$ cat config.mk
export PLATFORM = ihp-sg13g2
export DESIGN_NAME = exe_muldiv
export DESIGN_NICKNAME = d
export VERILOG_FILES = /design/src/rtl/exe_muldiv.sv
export SDC_FILE = /design/constraint.sdc
export NUM_CORES = 2
export LEC_CHECK = 0
export BUFFER_PORTS_ARGS = -buffer_cell sg13g2_buf_1
export CAP_MARGIN = 25
export CELL_PAD_IN_SITES_DETAIL_PLACEMENT = 2
export CELL_PAD_IN_SITES_GLOBAL_PLACEMENT = 2
export CORE_ASPECT_RATIO = 1.1
export CORE_UTILIZATION = 40
export CTS_CLUSTER_DIAMETER = 30
export CTS_CLUSTER_SIZE = 5
export DETAILED_ROUTE_END_ITERATION = 10
export PLACE_DENSITY = 0.93
export SYNTH_ARGS = -nofsm -noshare
export SYNTH_HDL_FRONTEND = slang
export SYNTH_SLANG_ARGS = --single-unit
$ cat constraint.sdc
create_clock -name clk -period 4.1 [get_ports clk]
set_input_delay 0.615 -clock clk [delete_from_list [all_inputs] [get_ports clk]]
set_output_delay 0.615 -clock clk [all_outputs]
set_load 0.1 [all_outputs]
$ cat src/rtl/exe_muldiv.sv
// Iterative RV64M multiply/divide unit for the execute stage.
// One op at a time: shift-add multiply or restoring divide, one bit per cycle.
module exe_muldiv (
  input  logic        clk,
  input  logic        rst,
  input  logic        muldiv_flush,
  input  logic        muldiv_req,
  input  logic [2:0]  muldiv_funct3,
  input  logic        muldiv_word,
  input  logic [63:0] muldiv_rs1,
  input  logic [63:0] muldiv_rs2,
  input  logic        muldiv_ack,
  output logic        muldiv_ready,
  output logic [63:0] muldiv_result
);

  localparam int unsigned XLEN  = 64;
  localparam int unsigned WLEN  = 32;
  localparam int unsigned PLEN  = 2 * XLEN;
  localparam int unsigned CNT_W = 7;

  typedef enum logic [1:0] {
    S_IDLE = 2'd0,
    S_BUSY = 2'd1,
    S_DONE = 2'd2
  } state_t;

  state_t state, state_nxt;

  logic             in_div, in_sa, in_sb;
  logic [XLEN-1:0]  a_ext, b_ext, mag_a, mag_b, a_min;
  logic             b_zero, ovf, in_special;
  logic [XLEN-1:0]  special_res;

  logic [2:0]       op_f3;
  logic             op_word, op_neg_a, op_neg_b;
  logic [CNT_W-1:0] cnt;
  logic [PLEN-1:0]  acc, mcand;
  logic [XLEN-1:0]  mplier;

  logic [PLEN-1:0]  acc_it, mcand_it, prod_fix;
  logic [XLEN-1:0]  mplier_it, quo_fix, rem_fix, fin_res;
  logic [XLEN:0]    shifted, trial;
  logic             ge;

  logic             load, step, spec_ld, fin_ld;

  // Decode the incoming request: operand extension, magnitudes, special cases
  always_comb begin
    in_div = muldiv_funct3[2];
    in_sa  = (muldiv_funct3 != 3'd3) && (muldiv_funct3 != 3'd5) && (muldiv_funct3 != 3'd7);
    in_sb  = in_sa && (muldiv_funct3 != 3'd2);
    a_ext  = muldiv_rs1;
    b_ext  = muldiv_rs2;
    a_min  = {1'b1, {(XLEN-1){1'b0}}};
    if (muldiv_word) begin
      a_ext = {{WLEN{in_sa & muldiv_rs1[WLEN-1]}}, muldiv_rs1[WLEN-1:0]};
      b_ext = {{WLEN{in_sb & muldiv_rs2[WLEN-1]}}, muldiv_rs2[WLEN-1:0]};
      a_min = {{(WLEN+1){1'b1}}, {(WLEN-1){1'b0}}};
    end
    mag_a = (in_sa && a_ext[XLEN-1]) ? (~a_ext + XLEN'(1)) : a_ext;
    mag_b = (in_sb && b_ext[XLEN-1]) ? (~b_ext + XLEN'(1)) : b_ext;
    b_zero     = (b_ext == '0);
    ovf        = in_div && in_sb && (a_ext == a_min) && (b_ext == '1);
    in_special = in_div && (b_zero || ovf);
    if (b_zero) special_res = muldiv_funct3[1] ? a_ext : '1;
    else        special_res = muldiv_funct3[1] ? '0 : a_ext;
    if (muldiv_word) special_res = {{WLEN{special_res[WLEN-1]}}, special_res[WLEN-1:0]};
  end

  // One iteration of the datapath plus the sign fix-up of its outcome
  always_comb begin
    acc_it    = acc;
    mcand_it  = mcand;
    mplier_it = mplier;
    shifted   = {acc[XLEN-1:0], mplier[XLEN-1]};
    trial     = shifted - {1'b0, mcand[XLEN-1:0]};
    ge        = ~trial[XLEN];
    if (op_f3[2]) begin
      acc_it    = {acc[PLEN-1:XLEN], ge ? trial[XLEN-1:0] : shifted[XLEN-1:0]};
      mplier_it = {mplier[XLEN-2:0], ge};
    end else begin
      acc_it    = mplier[0] ? (acc + mcand) : acc;
      mcand_it  = mcand << 1;
      mplier_it = mplier >> 1;
    end
    prod_fix = (op_neg_a ^ op_neg_b) ? (~acc_it + PLEN'(1)) : acc_it;
    quo_fix  = (op_neg_a ^ op_neg_b) ? (~mplier_it + XLEN'(1)) : mplier_it;
    rem_fix  = op_neg_a ? (~acc_it[XLEN-1:0] + XLEN'(1)) : acc_it[XLEN-1:0];
    if (op_f3[2])              fin_res = op_f3[1] ? rem_fix : quo_fix;
    else if (op_f3[1:0] == '0) fin_res = prod_fix[XLEN-1:0];
    else                       fin_res = prod_fix[PLEN-1:XLEN];
    if (op_word) fin_res = {{WLEN{fin_res[WLEN-1]}}, fin_res[WLEN-1:0]};
  end

  always_ff @(posedge clk) begin
    if (rst) state <= S_IDLE;
    else     state <= state_nxt;
  end

  // Next state; flush overrides both a new request and the ack
  always_comb begin
    state_nxt = state;
    load      = 1'b0;
    step      = 1'b0;
    spec_ld   = 1'b0;
    fin_ld    = 1'b0;
    if (muldiv_flush) begin
      state_nxt = S_IDLE;
    end else begin
      case (state)
        S_IDLE: begin
          if (muldiv_req) begin
            if (in_special) begin
              spec_ld   = 1'b1;
              state_nxt = S_DONE;
            end else begin
              load      = 1'b1;
              state_nxt = S_BUSY;
            end
          end
        end
        S_BUSY: begin
          step = 1'b1;
          if (cnt == CNT_W'(1)) begin
            fin_ld    = 1'b1;
            state_nxt = S_DONE;
          end
        end
        S_DONE: begin
          if (muldiv_ack) state_nxt = S_IDLE;
        end
        default: state_nxt = S_IDLE;
      endcase
    end
  end

  assign muldiv_ready = ~muldiv_req | (state == S_DONE);

  // Operand/iteration registers and the registered result
  always_ff @(posedge clk) begin
    if (rst) begin
      op_f3         <= '0;
      op_word       <= 1'b0;
      op_neg_a      <= 1'b0;
      op_neg_b      <= 1'b0;
      cnt           <= '0;
      acc           <= '0;
      mcand         <= '0;
      mplier        <= '0;
      muldiv_result <= '0;
    end else begin
      if (load) begin
        op_f3    <= muldiv_funct3;
        op_word  <= muldiv_word;
        op_neg_a <= in_sa & a_ext[XLEN-1];
        op_neg_b <= in_sb & b_ext[XLEN-1];
        cnt      <= muldiv_word ? CNT_W'(WLEN) : CNT_W'(XLEN);
        acc      <= '0;
        mcand    <= {{XLEN{1'b0}}, in_div ? mag_b : mag_a};
        if (!in_div)          mplier <= mag_b;
        else if (muldiv_word) mplier <= {mag_a[WLEN-1:0], {WLEN{1'b0}}};
        else                  mplier <= mag_a;
      end
      if (step) begin
        cnt    <= cnt - CNT_W'(1);
        acc    <= acc_it;
        mcand  <= mcand_it;
        mplier <= mplier_it;
      end
      if (spec_ld) muldiv_result <= special_res;
      if (fin_ld)  muldiv_result <= fin_res;
    end
  end

endmodule

==> flow_metrics.env, run 1 <==
export IMPL_status="did not finish"
export IMPL_failed_stage="3_5_place_dp"
export IMPL_first_error="[ERROR DPL-0033] detailed placement checks failed during check placement."
export IMPL_synth_ff_type="dfrbpq_1"
export IMPL_synth_seq_cells=399
export IMPL_synth_top_area_share=0.185
export IMPL_synthCells=9197
export IMPL_io_pins=202
export IMPL_synth_top_area_cell="dfrbpq_1"
export IMPL_yosys_warnings=1
export IMPL_initial_core_util=0.403
export IMPL_gp_congestion=0.729
export IMPL_synthTopCellsByCount="buf_1, nand2_1, nor2_1, a21oi_1, o21ai_1"
export IMPL_synth_most_common_cell="buf_1"
export IMPL_io_buffer_count=201
export IMPL_rows=142
export IMPL_die_h_um=575
export IMPL_fp_dieW_um=526
export IMPL_yosysUniqueCellTypes=39
export IMPL_synthTopCellsByArea="dfrbpq_1, a21oi_1, o21ai_1"
export IMPL_ys_seq_area_frac=0.185
export IMPL_hpwlAfterDp_um=476000
export IMPL_synth_area_per_cell_um2=11.5
export IMPL_netlist_area_mm2=0.106
-- kinds of logic after synthesis --
family,Yosys count,share of synthesized area
DFF,399,0.185
muxes,146,0.0250
other,1,0.0000685
xor gates and xnor gates,686,0.0940
and+or+nand+nor,3873,0.325
AOI/OAI and AO/OA,2378,0.230
buffers and inverters,1714,0.141
-- metrics by stage --
step,instances,area (um2),TNS (ns),hold slack (ns),worst slack [ns]
after floorplan,9595,109000,0,0.281,0.322
after global placement,10500,115000,-23.11,0.284,-0.509
==> inputs of run 2 (changes only) <==
- CELL_PAD_IN_SITES_DETAIL_PLACEMENT: 2 -> unset
- CELL_PAD_IN_SITES_GLOBAL_PLACEMENT: 2 -> unset
- CORE_ASPECT_RATIO: 1.1 -> unset
- CORE_UTILIZATION: 40 -> 29
- CTS_CLUSTER_DIAMETER: 30 -> unset
- CTS_CLUSTER_SIZE: 5 -> unset
- PLACE_DENSITY: 0.93 -> unset
- PLACE_DENSITY_LB_ADDON: unset -> 0.15
==> run 2 against run 1 <==
Area after synthesis did not move. Synthesized cell count did not move. The flow now finishes, with violations (setup timing).
==> flow_metrics.env, run 2 <==
export IMPL_status="finished with violations"
export IMPL_violations="setup timing"
export IMPL_hp_start="state[1]$_SDFFE_PP0P_"
export IMPL_grt_pass1_vias=71100
export IMPL_place_inst=10800
export IMPL_synth_ff_type="dfrbpq_1"
export IMPL_ys_seq_area_frac=0.185
export IMPL_drv_slew=0
export IMPL_cts_tree="done"
export IMPL_ir_worst_vdd_mv=7.01
export IMPL_clockRootBuffer="buf_16"
export IMPL_top_regs="acc (128), mcand (128)"
export IMPL_num_antenna_cells=0
export IMPL_layout_commonest_cell="buf_1"
export IMPL_yosysUniqueCellTypes=39
export IMPL_required_ns=4.29
export IMPL_rsz0062_at_grt="yes"
export IMPL_post_layout_nonfiller_instances=11200
export IMPL_drive_gt1_frac=0.0844
export IMPL_synthCells=9197
export IMPL_fin_crit_sh=1.05
export IMPL_hpwlAfterDp_um=379000
export IMPL_cts_hold_buf=0
export IMPL_io_pins=202
export IMPL_grt_ovfl_total=0
export IMPL_synth_top_area_cell="dfrbpq_1"
export IMPL_layout_setup_ws_ns=-0.185
export IMPL_yosys_warnings=1
export IMPL_die_h_um=639
export IMPL_cpPeakStageDelay_ns=0.30
export IMPL_synth_most_common_cell="buf_1"
export IMPL_grt_max_degree=9
export IMPL_slew_headroom=0.767
export IMPL_totalPowerFinal_w=0.0128
export IMPL_synthTopCellsByCount="buf_1, nand2_1, nor2_1, a21oi_1, o21ai_1"
export IMPL_finalSetupTns_ns=-5.34
export IMPL_fp_coreArea_mm2=0.363
export IMPL_gp_congestion=0.616
export IMPL_setup_viol=56
export IMPL_drt_vias_per_instance=6.62
export IMPL_placed_cell_area_mm2=0.118
export IMPL_nWellTaps=0
export IMPL_num_vias=74000
export IMPL_worst_slew_pin_slew_ns=0.583
export IMPL_hold_viol=0
export IMPL_crit_type="flip-flop to flip-flop"
export IMPL_reg2regPathDepth=28
export IMPL_holdPathStages=1
export IMPL_cp_start_kind="flip-flop"
export IMPL_die_area_mm2=0.409
export IMPL_dr_pass1_iters=5
export IMPL_arrival_ns=4.47
export IMPL_cp_slowest_cell="o21ai_1"
export IMPL_cts_max_path_buffers=3
export IMPL_min_to="state[0]$_SDFFE_PP0P_"
export IMPL_synth_area_per_cell_um2=11.5
export IMPL_whs_ns=0.292
export IMPL_clock_latency_ns=0.35
export IMPL_power_density_mw_per_mm2=103
export IMPL_drtAntennaViolNets=0
export IMPL_r2r_start="mcand[0]$_SDFFE_PP0P_"
export IMPL_initial_core_util=0.292
export IMPL_min_delay_path_class="flip-flop to flip-flop"
export IMPL_wl_um=438000
export IMPL_reg2reg_slack_ns=-0.18
export IMPL_htree_levels=3
export IMPL_wl_per_cell_um=39.2
export IMPL_most_common_layout_cells="buf_1, nand2_1, nor2_1"
export IMPL_antenna_found_initial=9
export IMPL_netlist_area_mm2=0.106
export IMPL_end_kind="flip-flop"
export IMPL_r2r_end="muldiv_result[1]$_SDFFE_PP0P_"
export IMPL_drv_fanout=0
export IMPL_period_needed_ns=4.28
export IMPL_io_buffer_count=201
export IMPL_synth_seq_cells=399
export IMPL_areaGrowthSynthToFinish_pct=17.6
export IMPL_crit_fanout=6
export IMPL_fillers=25200
export IMPL_synth_top_area_share=0.185
export IMPL_cts_buffers_inserted=59
export IMPL_final_nets=11300
export IMPL_drt_iter0_drc=6363
export IMPL_fp_dieW_um=639
export IMPL_synthTopCellsByArea="dfrbpq_1, a21oi_1, o21ai_1"
export IMPL_fmax_mhz=233
export IMPL_skew_ns=0.0139
export IMPL_clk_pin_slew_ns=0.03
export IMPL_leakagePower_nw=15200
export IMPL_drc_errors=0
export IMPL_clkSinkCount=399
export IMPL_fin_area_mm2=0.125
export IMPL_maxCapViolCount=0
export IMPL_rows=159
export IMPL_track_usage=0.133
export IMPL_grt_first_pass_wirelength_um=602000
[run 2: cell counts after synthesis]
Identical to the previous run, type by type.
[run 2: metal layers]
| layer | wire [um] | up-vias | track usage |
|---|---|---|---|
| Metal5 | 2390 | - | 0.00171 |
| Metal4 | 33100 | 135 | 0.0117 |
| Metal3 | 207000 | 3369 | 0.230 |
| Metal2 | 196000 | 35300 | 0.296 |
| Metal1 | - | 35200 | - |
[run 2: how the worst max path moves through the flow]
stage	start	end	slack, ns	depth (start not counted)
6_report	mcand[0]$_SDFFE_PP0P_	muldiv_result[1]$_SDFFE_PP0P_	-0.18	28
5_1_grt	acc[11]$_SDFFE_PP0P_	muldiv_result[48]$_SDFFE_PP0P_	-0.39	28
4_1_cts	mcand[19]$_SDFFE_PP0P_	muldiv_result[48]$_SDFFE_PP0P_	-0.1	23
3_5_place_dp	acc[10]$_SDFFE_PP0P_	muldiv_result[48]$_SDFFE_PP0P_	-0.69	28
3_3_place_gp	mcand[15]$_SDFFE_PP0P_	muldiv_result[48]$_SDFFE_PP0P_	-0.64	27
2_1_floorplan	acc[16]$_SDFFE_PP0P_	muldiv_result[53]$_SDFFE_PP0P_	0.32	33
[run 2: metrics by stage]
stage,util,setup slack [ns]
finish,0.343,-0.185
global route,0.343,-0.390
CTS,0.339,-0.0955
detailed placement,0.325,-0.688
global placement,0.325,-0.645
floorplan,-,0.322
[run 2: area by class of cell]
type	count	area (um2)	area share
tie cells	399	2900	0.0232
multi-input cells	7083	72200	0.580
flip-flops and latches	399	19600	0.158
inverters	219	1190	0.00958
clock buffers	65	2950	0.0237
clock inverters	1	5.44	0.0000437
repair buffers	3000	25700	0.206
[run 2: kinds of logic (layout without fill, tap and decap cells)]
family                    after synthesis  after routing  share of synthesized area
and+or+nand+nor                      3873           3873                      0.325
AOI/OAI and AO/OA                    2378           2378                      0.230
buffers and inverters                1714           3285                      0.141
xor gates and xnor gates              686            686                     0.0940
DFF                                   399            399                      0.185
muxes                                 146            146                     0.0250
other                                   1            399                  0.0000685
[run 2: power breakdown]
| part | switching [W] | internal [W] | total (W) |
|---|---|---|---|
| clock | 0.00151 | 0.00231 | 0.00383 |
| combinational | 0.00224 | 0.00127 | 0.00351 |
| sequential | 0.0000793 | 0.00539 | 0.00547 |
| total | 0.00382 | 0.00897 | 0.0128 |
[run 2: critical path: cells and delay by family, from the launching register on]
kind	cells	cell delay, ns
buffers and inverters	8	0.80
XOR/XNOR	1	0.24
multiplexers	1	0.15
AND/OR/NAND/NOR	11	1.65
AO/OA/AOI/OAI	7	1.08
flip-flops	1	0.19
[run 2: timing repair]
action                                  4_1_cts  5_1_grt
pin swaps                                   175      201
setup buffers                               174      112
endpoints found under the setup margin       64       66
gates resized for setup                     177      137
(Power assumes the default switching activity.)
